## src/rtl/pipe_hazard_ctrl.sv

```systemverilog
// Hazard/stall controller for the 5-stage pipeline.
// Load-use, branch flush, dmem freeze, watchdog, stats.
module pipe_hazard_ctrl #(
  parameter int CNT_W       = 16,
  parameter int MEM_TIMEOUT = 16
) (
  input  logic             clk,
  input  logic             rst,
  input  logic [4:0]       id_rs,
  input  logic [4:0]       id_rt,
  input  logic             id_uses_rt,
  input  logic [4:0]       ex_rt,
  input  logic             ex_mem_read,
  input  logic             branch_taken,
  input  logic             dmem_busy,
  output logic             pc_write,
  output logic             ifid_write,
  output logic             ifid_flush,
  output logic             idex_write,
  output logic             idex_bubble,
  output logic             exmem_write,
  output logic             memwb_write,
  output logic [1:0]       state,
  output logic             mem_fault,
  output logic [CNT_W-1:0] stall_cnt,
  output logic [CNT_W-1:0] flush_cnt
);

  localparam int WW = (MEM_TIMEOUT > 2) ? $clog2(MEM_TIMEOUT) : 1;
  localparam logic [WW-1:0] WAIT_LAST = WW'(MEM_TIMEOUT - 1);
  localparam logic [CNT_W-1:0] CNT_MAX = '1;

  typedef enum logic [1:0] {
    RUN      = 2'b00,
    LU_STALL = 2'b01,
    MEM_WAIT = 2'b10,
    FAULT    = 2'b11
  } state_t;

  state_t          cur, nxt;
  logic [WW-1:0]   wait_cnt;
  logic            load_use;

  assign state = cur;

  assign load_use = ex_mem_read && (ex_rt != 5'd0) &&
                    ((ex_rt == id_rs) ||
                     (id_uses_rt && (ex_rt == id_rt)));

  // Prioritised control decode and next-state selection
  always_comb begin
    pc_write    = 1'b1;
    ifid_write  = 1'b1;
    ifid_flush  = 1'b0;
    idex_write  = 1'b1;
    idex_bubble = 1'b0;
    exmem_write = 1'b1;
    memwb_write = 1'b1;
    nxt         = RUN;
    if (cur == FAULT) begin
      pc_write    = 1'b0;
      ifid_write  = 1'b0;
      idex_write  = 1'b0;
      exmem_write = 1'b0;
      memwb_write = 1'b0;
      nxt         = FAULT;
    end else if (dmem_busy) begin
      pc_write    = 1'b0;
      ifid_write  = 1'b0;
      idex_write  = 1'b0;
      exmem_write = 1'b0;
      memwb_write = 1'b0;
      nxt = (wait_cnt == WAIT_LAST) ? FAULT : MEM_WAIT;
    end else if (load_use) begin
      // ID is held, so a coincident branch is seen again next cycle
      pc_write    = 1'b0;
      ifid_write  = 1'b0;
      idex_bubble = 1'b1;
      nxt         = LU_STALL;
    end else if (branch_taken) begin
      ifid_flush  = 1'b1;
    end
  end

  // State register
  always_ff @(posedge clk or posedge rst) begin
    if (rst) cur <= RUN;
    else     cur <= nxt;
  end

  // Consecutive-busy watchdog counter; any idle cycle restarts it
  always_ff @(posedge clk or posedge rst) begin
    if (rst)
      wait_cnt <= '0;
    else if (!dmem_busy)
      wait_cnt <= '0;
    else if (cur != FAULT && wait_cnt != WAIT_LAST)
      wait_cnt <= wait_cnt + 1'b1;
  end

  // Sticky fault flag, set on the transition into FAULT
  always_ff @(posedge clk or posedge rst) begin
    if (rst)               mem_fault <= 1'b0;
    else if (nxt == FAULT) mem_fault <= 1'b1;
  end

  // Saturating stall counter (freeze or load-use, not FAULT)
  always_ff @(posedge clk or posedge rst) begin
    if (rst)
      stall_cnt <= '0;
    else if (cur != FAULT && !pc_write && stall_cnt != CNT_MAX)
      stall_cnt <= stall_cnt + 1'b1;
  end

  // Saturating flush counter
  always_ff @(posedge clk or posedge rst) begin
    if (rst)
      flush_cnt <= '0;
    else if (ifid_flush && flush_cnt != CNT_MAX)
      flush_cnt <= flush_cnt + 1'b1;
  end

endmodule

```

## config.mk

```make
export PLATFORM = asap7
export DESIGN_NAME = pipe_hazard_ctrl
export DESIGN_NICKNAME = d
export VERILOG_FILES = /design/src/rtl/pipe_hazard_ctrl.sv
export SDC_FILE = /design/constraint.sdc
export NUM_CORES = 1
export LEC_CHECK = 0
export BUFFER_PORTS_ARGS = -buffer_cell BUFx2_ASAP7_75t_R
export CAP_MARGIN = 20
export CORE_MARGIN = 3
export CORE_UTILIZATION = 55
export CORNER = WC
export CTS_BUF_LIST = BUFx4_ASAP7_75t_R BUFx8_ASAP7_75t_R
export DETAILED_ROUTE_END_ITERATION = 16
export GPL_ROUTABILITY_DRIVEN = 0
export PLACE_DENSITY = 0.83
export SLEW_MARGIN = 20
export SYNTH_ARGS = -nofsm -noshare
export SYNTH_HDL_FRONTEND = slang
export SYNTH_SLANG_ARGS = --single-unit
```

## constraint.sdc

```tcl
# times in ps, capacitances in fF
create_clock -name clk -period 719 [get_ports clk]
set_input_delay 71.9 -clock clk [delete_from_list [all_inputs] [get_ports clk]]
set_output_delay 71.9 -clock clk [all_outputs]
set_load 0.5 [all_outputs]
```

==> results of run 1 <==
logic make-up after synthesis:
logic type	share of synthesized area, %
AND/OR/NAND/NOR	19.8
XOR/XNOR	15.6
other	0.138
AO/OA/AOI/OAI	9.47
flip-flops	46.6
buffers and inverters	8.32
cell type report:
| class | instances | share of cell area [%] |
|---|---|---|
| clock inverter | 1 | 0.147 |
| tie | 39 | 4.30 |
| tap | 54 | 3.97 |
| multi-input combinational | 121 | 35.9 |
| sequential | 39 | 37.3 |
| timing repair buffer | 62 | 11.4 |
| inverter | 47 | 5.25 |
| clock buffer | 7 | 1.80 |
worst paths after layout:
path,from,end
min in group asynchronous,rst,stall_cnt[1]$_DFFE_PP0P_
min reg2reg,mem_fault$_DFFE_PP0P_,mem_fault$_DFFE_PP0P_
min,dmem_busy,state[0]$_DFF_PP0_
max reg2reg,stall_cnt[1]$_DFFE_PP0P_,stall_cnt[12]$_DFFE_PP0P_
max in group asynchronous,rst,wait_cnt[3]$_DFFE_PP0P_
max,stall_cnt[1]$_DFFE_PP0P_,stall_cnt[12]$_DFFE_PP0P_
per-layer routing:
layer | vias to the layer above | routed length (um) | global-route usage, % | part of all wire [%]
M2 | 1094 | 207 | 7.64 | 32
M3 | 122 | 273 | 7.82 | 42
M1 | 829 | - | - | -
M6 | 0 | 0 | 0 | 0
M5 | 2 | 79 | 3.10 | 12
M4 | 44 | 94 | 3.37 | 14
M7 | - | 0 | 0 | 0
report_power, final:
| part | switching [mW] | internal (mW) |
|---|---|---|
| registers | 0.00000000000000000307 | 0.0368 |
| clock network | 0.0154 | 0.0140 |
| logic | 0.00384 | 0.00329 |
flip-flops by register name, indices dropped and copies added (netlist names):
register,cells
wait_cnt,4
state,2
stall_cnt,16
mem_fault,1
flush_cnt,16
cells in the mapped netlist:
master,n
OR4x1,7
OA21x2,2
BUFx6f,1
TIEHIx1,1
OR3x2,4
OR2x4,1
XNOR2x2,19
AOI211x1,1
AO32x1,1
OR2x2,1
OA211x2,3
AND2x2,14
DFFASRHQNx1,39
XNOR2x1,10
OR3x1,6
AOI21x1,6
AND4x1,3
AND4x2,1
XOR2x2,1
NOR2x1,8
NAND2x2,1
OR5x1,2
AND3x1,7
BUFx2,6
OR5x2,1
AO21x1,2
NAND2x1,3
INVx1,47
OAI21x1,11
OR4x2,6
placed cells by master (no fill, tap or decap), types with 4 or more instances in the layout:
cell type and n:
INVx1 46, XNOR2x1 10, BUFx2 62, AOI21x1 6, OR4x1 7, AND3x1 7
OAI21x1 11, DFFASRHQNx1 39, NOR2x1 8, BUFx4 7, OR4x2 6, TIEHIx1 39
XNOR2x2 19, OR3x2 4, AND2x2 14, OR3x1 6
==> summary.md, run 1 <==
| Metric | Value |
|---|---|
| Max clock buf depth | 2 |
| RSZ-0062 raised after global routing | no |
| Cell count after synthesis | 215 |
| Largest net degree at the start of global routing | 40 |
| Total grt overflow | 0 |
| Arr. time, crit path | 631 ps |
| Status | finished clean |
| Setup Slack @ Placement | 148 ps |
| Total track usage | 4.40% |
| Worst-Skew Late Latency | 79 ps |
| Worst-path cell chain | OR4x2 > OR4x2 > OR4x1 > OA21x2 > NAND2x2 > OR5x2 > XNOR2x2 |
| Clk slew on worst S/H paths | 34 ps |
| Placed instance area | 38.9 um^2 |
| Slowest stage delay, CP | 120 ps |
| Slew margin rel. | 41.9% |
| Critical path depth | 7 |
| Die Height | 13.6 um |
| Register area | 14.8 um^2 |
| Final hold violation count | 0 |
| Antenna Cells | 0 |
| Clock skew | 5.36 ps |
| Power Dens Cells | 1860 nW/um^2 |
| Remaining DRCs | 0 |
| Syn_area_per_cell | 0.147 um^2 |
| Cell repeated most along the worst path | OR4x2 |
| Worst vdd ir | 0.804 mV |
| WHS | 13.4 ps |
| Critical setup path kind | flop to flop |
| Vias in the first global route | 2076 |
| Post-CTS Hold Fix Bufs | 0 |
| Yosys cell types | 30 |
| Finished layout cell area | 39.7 um^2 |
| Fin util | 72.0% |
| Fin. max-slew vios | 0 |
| Fin worst setup slack | 141 ps |
| Dominant cell type by area after synthesis | DFFASRHQNx1 |
| Synthesized area | 31.7 um^2 |
| Core area | 55.1 um^2 |
| CTS H-tree depth | 2 |
| Final min period | 578 ps |
| YS warnings | 1 |
| Post-CTS resize count | 0 |
| Post-CTS Setup Repair Bufs | 0 |
| Final worst path period share | 80.4% |
| CTS Sinks | 39 |
| Die W | 13.6 um |
| Ranking of synthesized cells by area | DFFASRHQNx1, XNOR2x2, INVx1, XNOR2x1, OAI21x1 |
| Final setup viols | 0 |
| Multi-input gate area | 14.2 um^2 |
| Antenna viol nets, final | 0 |
| Flop-to-flop setup slack | 141 ps |
| Worst Path Buf+Inv | 0 |
| Worst Tran Pin Value | 186 ps |
| Initial DRC Count | 58 |
| CTS tree | done |
| Leakage | 444 nW |
| First-pass GRT wire length | 1020 um |
| Non-Filler Instances | 370 |
| Startpoint types | flop |
| Die ar. | 185 um^2 |
| Port Buffers | 62 |
| Setup TNS | 0 ps |
| Crit path required time | 772 ps |
| Slowest stage cell, crit path | DFFASRHQNx1 |
| Total CTS buffers | 5 |
| Worst Reg2Reg Path Length in Cells | 7 |
| Std cell rows | 27 |
| Routed WL per cell | 1.77 um |
| Share of layout cells above drive strength 1 | 39.6% |
| Share of the synthesized area in the top cell type | 46.6% |
| Flops & latches, synth | 39 |
| # IOs | 63 |
| CP endpoint kind | flop |
| Starting Density | 57.5% |
| Final-layout fill cell count | 303 |
| Area grow syn2layout | 25.1% |
| Placed Cells | 362 |
| Top Family by Delay on Critical Path | simple AND/OR/NAND/NOR gates |
| Initial DRT Pass Iterations | 2 |
| Nets | 336 |
| Final wirelength | 655 um |
| Register area share after synthesis | 46.6% |
| Hold Crit Class | input pin to flop |
| Vias | 2091 |
| Total power | 73.8 uW |
| Max-cap violations | 0 |
| Achievable Freq | 1730 MHz |
| Via density per instance | 5.65 |
| Post-detail-place hpwl | 560 um |
| Hold depth | 2 |
| CTS root buf | BUFx4 |
| CP max FO | 13 |
No activity file was read; power rests on OpenSTA's default activity.
==> inputs of run 2 (changes only) <==
==> constraint.sdc (replaced) <==
# times in ps, capacitances in fF
create_clock -name clk -period 550 [get_ports clk]
set_input_delay 55 -clock clk [delete_from_list [all_inputs] [get_ports clk]]
set_output_delay 55 -clock clk [all_outputs]
set_load 0.5 [all_outputs]
==> summary.md, run 2 (synthesis results as in run 1) <==
| Metric | Value |
|---|---|
| Post-detail-place hpwl | 584 um |
| Routed WL per cell | 1.78 um |
| Starting Density | 57.5% |
| Final wirelength | 687 um |
| Setup TNS | 0 ps |
| Total power | 102 uW |
| Status | finished clean |
| Sequential Power Share | 47.2% |
| Achievable Freq | 1870 MHz |
| Vias in the first global route | 2120 |
| Largest regs | flush_cnt: 16 flops, stall_cnt: 16 flops, wait_cnt: 4 flops |
| Worst reg2reg path endpoint | stall_cnt[12]$_DFFE_PP0P_ |
| CTS root buf | BUFx4 |
| Die W | 13.6 um |
| # IOs | 63 |
| Vias | 2180 |
| Die Height | 13.6 um |
| Fin worst setup slack | 14.0 ps |
| Commonest non-fill, non-tap cells in the layout | BUFx2, INVx1, DFFASRHQNx1, TIEHIx1, XNOR2x2 |
| Clk slew on worst S/H paths | 35 ps |
| Setup Slack @ Placement | 16.7 ps |
| Initial DRC Count | 59 |
| Placed Cells | 374 |
| Final hold violation count | 0 |
| Startpoint types | flop |
| Comb power frac | 9.7% |
| Crit. Startpoint | stall_cnt[3]$_DFFE_PP0P_ |
| Internal power | 75.6 uW |
| Most common cell after layout, fill and taps aside | BUFx2 |
| Initial DRT Pass Iterations | 4 |
| CTS Sinks | 39 |
| Share of layout cells above drive strength 1 | 42.5% |
| Post-CTS resize count | 0 |
| Final setup viols | 0 |
| Critical Path End | stall_cnt[12]$_DFFE_PP0P_ |
| Final min period | 536 ps |
| Worst vdd ir | 0.811 mV |
| Crit path required time | 604 ps |
| Std cell rows | 27 |
| CTS H-tree depth | 2 |
| RSZ-0062 raised after global routing | no |
| Clock skew | 5.72 ps |
| Worst Tran Pin Value | 174 ps |
| Critical setup path kind | flop to flop |
| Part of the power in the clock network | 43.2% |
| Slew margin rel. | 45.6% |
| Total CTS buffers | 5 |
| Core area | 55.1 um^2 |
| Die ar. | 185 um^2 |
| CTS tree | done |
| Sw Ratio | 25.6% |
| Leakage | 478 nW |
| Worst-Skew Late Latency | 81 ps |
| Max clock buf depth | 2 |
| Max-cap violations | 0 |
| Fin. max-slew vios | 0 |
| Area grow syn2layout | 29.4% |
| Flop-to-flop setup slack | 14 ps |
| Antenna viol nets, final | 0 |
| Total grt overflow | 0 |
| Sw power | 26.2 uW |
| RR Startpoint | stall_cnt[3]$_DFFE_PP0P_ |
| Final worst path period share | 97.4% |
| Worst Reg2Reg Path Length in Cells | 7 |
| First-pass GRT wire length | 1050 um |
| Via density per instance | 5.65 |
| Antenna Cells | 0 |
| Total track usage | 4.53% |
| Nets | 352 |
| Port Buffers | 62 |
| CP endpoint kind | flop |
| Remaining DRCs | 0 |
| Non-Filler Instances | 386 |
| Fin util | 74.4% |
| Largest net degree at the start of global routing | 40 |
| Hold Crit Class | input pin to async pin |
| Power Dens Cells | 2490 nW/um^2 |
| CP max FO | 13 |
| Arr. time, crit path | 590 ps |
run 2: through the flow:
step	cell area (um^2)	hold slack [ps]
final	41.0	10.8
after global routing	41.0	11.9
after CTS	40.8	15.5
after detailed placement	39.8	84.6
after global placement	39.8	82.2
after floorplan	33.4	47.0
run 2: power by group through the flow:
stage	combinational, mW	clock, mW	sequential [mW]
floorplan	0.00657	0	0.0498
global placement	0.00953	0	0.0497
detailed placement	0.00966	0	0.0497
CTS	0.00977	0.0451	0.0482
global route	0.0105	0.0473	0.0481
finish	0.00988	0.0442	0.0482
run 2: worst max-delay path: stages (launching register included):
cell and delay [ps]:
DFFASRHQNx1 102, OR4x2 85, OR4x2 75, OR4x1 68, OA21x2 46, NAND2x2 45, OR5x2 54, XNOR2x2 33
run 2: worst min-delay path by stage:
stage | to | depth (start not counted)
4_1_cts | state[0]$_DFF_PP0_ | 3
5_1_grt | stall_cnt[2]$_DFFE_PP0P_ | 2
6_report | flush_cnt[11]$_DFFE_PP0P_ | 2
3_3_place_gp | mem_fault$_DFFE_PP0P_ | 1
2_1_floorplan | state[0]$_DFF_PP0_ | 1
3_5_place_dp | mem_fault$_DFFE_PP0P_ | 1
run 2: area by class of cell:
cell class              count  area, um^2
flip-flops and latches     39        14.8
multi-input cells         121        14.2
fillers                   303        14.1
repair buffers             78        5.69
inverters                  47        2.08
tie cells                  39        1.71
well taps                  54        1.57
clock buffers               7       0.860
clock inverters             1      0.0875
run 2: routing by layer:
metal,wire (um),vias up,GRT usage [%]
M5,57,2,2.56
M2,220,1153,7.85
M7,0,-,0
M6,0,0,0
M4,94,41,3.11
M1,-,859,-
M3,315,125,8.81
run 2: repair_timing:
action                                 in CTS  in global routing
endpoints found under the hold margin       1                  0
hold buffers                                1                  0
setup endpoints to repair                   0                  1
setup buffers                               0                  3
==> inputs of run 3 (changes only) <==
--- a/config.mk
+++ b/config.mk
@@ -13,7 +13,7 @@
 export CTS_BUF_LIST = BUFx4_ASAP7_75t_R BUFx8_ASAP7_75t_R
 export DETAILED_ROUTE_END_ITERATION = 16
 export GPL_ROUTABILITY_DRIVEN = 0
-export PLACE_DENSITY = 0.83
+export PLACE_DENSITY = 0.9
 export SLEW_MARGIN = 20
 export SYNTH_ARGS = -nofsm -noshare
 export SYNTH_HDL_FRONTEND = slang
==> summary.md, run 3 (synthesis results as in run 1) <==
| Metric | Value |
|---|---|
| Commonest non-fill, non-tap cells in the layout | BUFx2, INVx1, DFFASRHQNx1, TIEHIx1, XNOR2x2 |
| Slowest stage cell, crit path | DFFASRHQNx1 |
| Worst reg2reg path endpoint | flush_cnt[12]$_DFFE_PP0P_ |
| Status | finished clean |
| Final worst path period share | 96.9% |
| Total power | 95.5 uW |
| Routed WL per cell | 1.77 um |
| WL M4 | 98 um |
| Sequential Power Share | 50.5% |
| Worst Reg2Reg Path Length in Cells | 7 |
| Clock skew | 5.61 ps |
| Power Dens Cells | 2350 nW/um^2 |
| CTS root buf | BUFx4 |
| RSZ-0062 raised after global routing | no |
| Setup TNS | 0 ps |
| Sw power | 27.7 uW |
| Worst Path Buf+Inv | 0 |
| Vias | 2240 |
| Comb power frac | 10.3% |
| # IOs | 63 |
| Post-CTS resize count | 0 |
| Port Buffers | 62 |
| CTS Sinks | 39 |
| CP endpoint kind | flop |
| Total CTS buffers | 5 |
| CTS H-tree depth | 2 |
| Slowest stage delay, CP | 109 ps |
| First-pass GRT wire length | 1060 um |
| Core area | 55.1 um^2 |
| Worst vdd ir | 0.767 mV |
| Leakage | 471 nW |
| Post-CTS Hold Fix Bufs | 1 |
| Initial DRC Count | 60 |
| Total grt overflow | 0 |
| Die ar. | 185 um^2 |
| Max-cap violations | 0 |
| Startpoint types | flop |
| Share of layout cells above drive strength 1 | 42.1% |
| Critical setup path kind | flop to flop |
| Final setup viols | 0 |
| Sw Ratio | 29.0% |
| M2 wire length | 206 um |
| Nets | 350 |
| Part of the power in the clock network | 39.2% |
| Largest regs | flush_cnt: 16 flops, stall_cnt: 16 flops, wait_cnt: 4 flops |
| WL M3 | 294 um |
| Clk slew on worst S/H paths | 37 ps |
| Achievable Freq | 1880 MHz |
| CP max FO | 8 |
| Post-detail-place hpwl | 579 um |
| Die W | 13.6 um |
| Fin. max-slew vios | 0 |
| Flop-to-flop setup slack | 17 ps |
| Top Family by Delay on Critical Path | simple AND/OR/NAND/NOR gates |
| Most common cell after layout, fill and taps aside | BUFx2 |
| Area grow syn2layout | 28.3% |
| Initial DRT Pass Iterations | 4 |
| Die Height | 13.6 um |
| Worst-path cell chain | OR5x1 > OR5x1 > OR3x1 > OR3x1 > AND4x2 > AND2x2 > XNOR2x1 |
| Final hold violation count | 0 |
| Slew margin rel. | 46.9% |
| Hold Crit Class | input pin to async pin |
| Arr. time, crit path | 583 ps |
| Final min period | 533 ps |
| Total track usage | 4.51% |
| Vias in the first global route | 2182 |
| Starting Density | 57.5% |
| Remaining DRCs | 0 |
| Internal power | 67.3 uW |
| Via density per instance | 5.83 |
| Largest net degree at the start of global routing | 40 |
| Final wirelength | 680 um |
| Worst Tran Pin Value | 170 ps |
| Max clock buf depth | 2 |
| Worst-Skew Late Latency | 82 ps |
| Std cell rows | 27 |
| Post-CTS Setup Repair Bufs | 0 |
| Crit path required time | 600 ps |
| Antenna viol nets, final | 0 |
| RR Startpoint | flush_cnt[0]$_DFFE_PP0P_ |
| CTS tree | done |
| Antenna Cells | 0 |
## run 3: cell count changes in the layout (fill, tap and decap cells not counted), sizes merged
cell / before / now
INV: 48 / 50
BUF: 85 / 81
## run 3: layer usage
metal / part of all wire (%) / track usage (%)
M2: 30 / 7.90
M3: 43 / 8.04
M4: 14 / 3.15
M5: 12 / 3.36
M6: 0 / 0
M7: 0 / 0
## run 3: worst max path at each step
stage                                   startpoint                         to  slack, ps  depth (start not counted)
after floorplan           stall_cnt[1]$_DFFE_PP0P_  stall_cnt[10]$_DFFE_PP0P_          1                          8
after global placement    stall_cnt[3]$_DFFE_PP0P_  stall_cnt[12]$_DFFE_PP0P_         25                          7
after detailed placement  stall_cnt[3]$_DFFE_PP0P_  stall_cnt[12]$_DFFE_PP0P_         19                          7
after CTS                 stall_cnt[3]$_DFFE_PP0P_  stall_cnt[12]$_DFFE_PP0P_         17                          7
after global routing            state[0]$_DFF_PP0_                 ifid_flush          3                          6
final                     flush_cnt[0]$_DFFE_PP0P_  flush_cnt[12]$_DFFE_PP0P_         17                          7
## run 3: cell type report
type                            instances  area [um^2]
Timing Repair Buffer                   76         5.54
Sequential cell                        39         14.8
Fill cell                             306         14.4
Tie cell                               39         1.71
Clock inverter                          3        0.233
Clock buffer                            5        0.510
Multi-Input combinational cell        121         14.2
Inverter                               47         2.08
Tap cell                               54         1.57
## run 3: through the flow
step                      area (um^2)  std cells  hold slack [ps]  setup slack [ps]  util, %
after floorplan                  33.4        253             47.0              1.23        -
final                            40.7        384             9.49              16.8     73.8
after global routing             40.7        384             10.8              3.24     73.8
after CTS                        40.7        384             17.0              17.3     73.8
after global placement           39.8        375             82.8              25.4     72.3
after detailed placement         39.8        375             84.3              18.6     72.3
## run 3: power by group through the flow
stage | logic [mW] | clock network, mW | registers, mW
after floorplan | 0.00657 | 0 | 0.0498
after global placement | 0.00961 | 0 | 0.0497
after detailed placement | 0.00972 | 0 | 0.0497
after CTS | 0.00981 | 0.0381 | 0.0482
after global routing | 0.0105 | 0.0409 | 0.0481
final | 0.00986 | 0.0374 | 0.0482
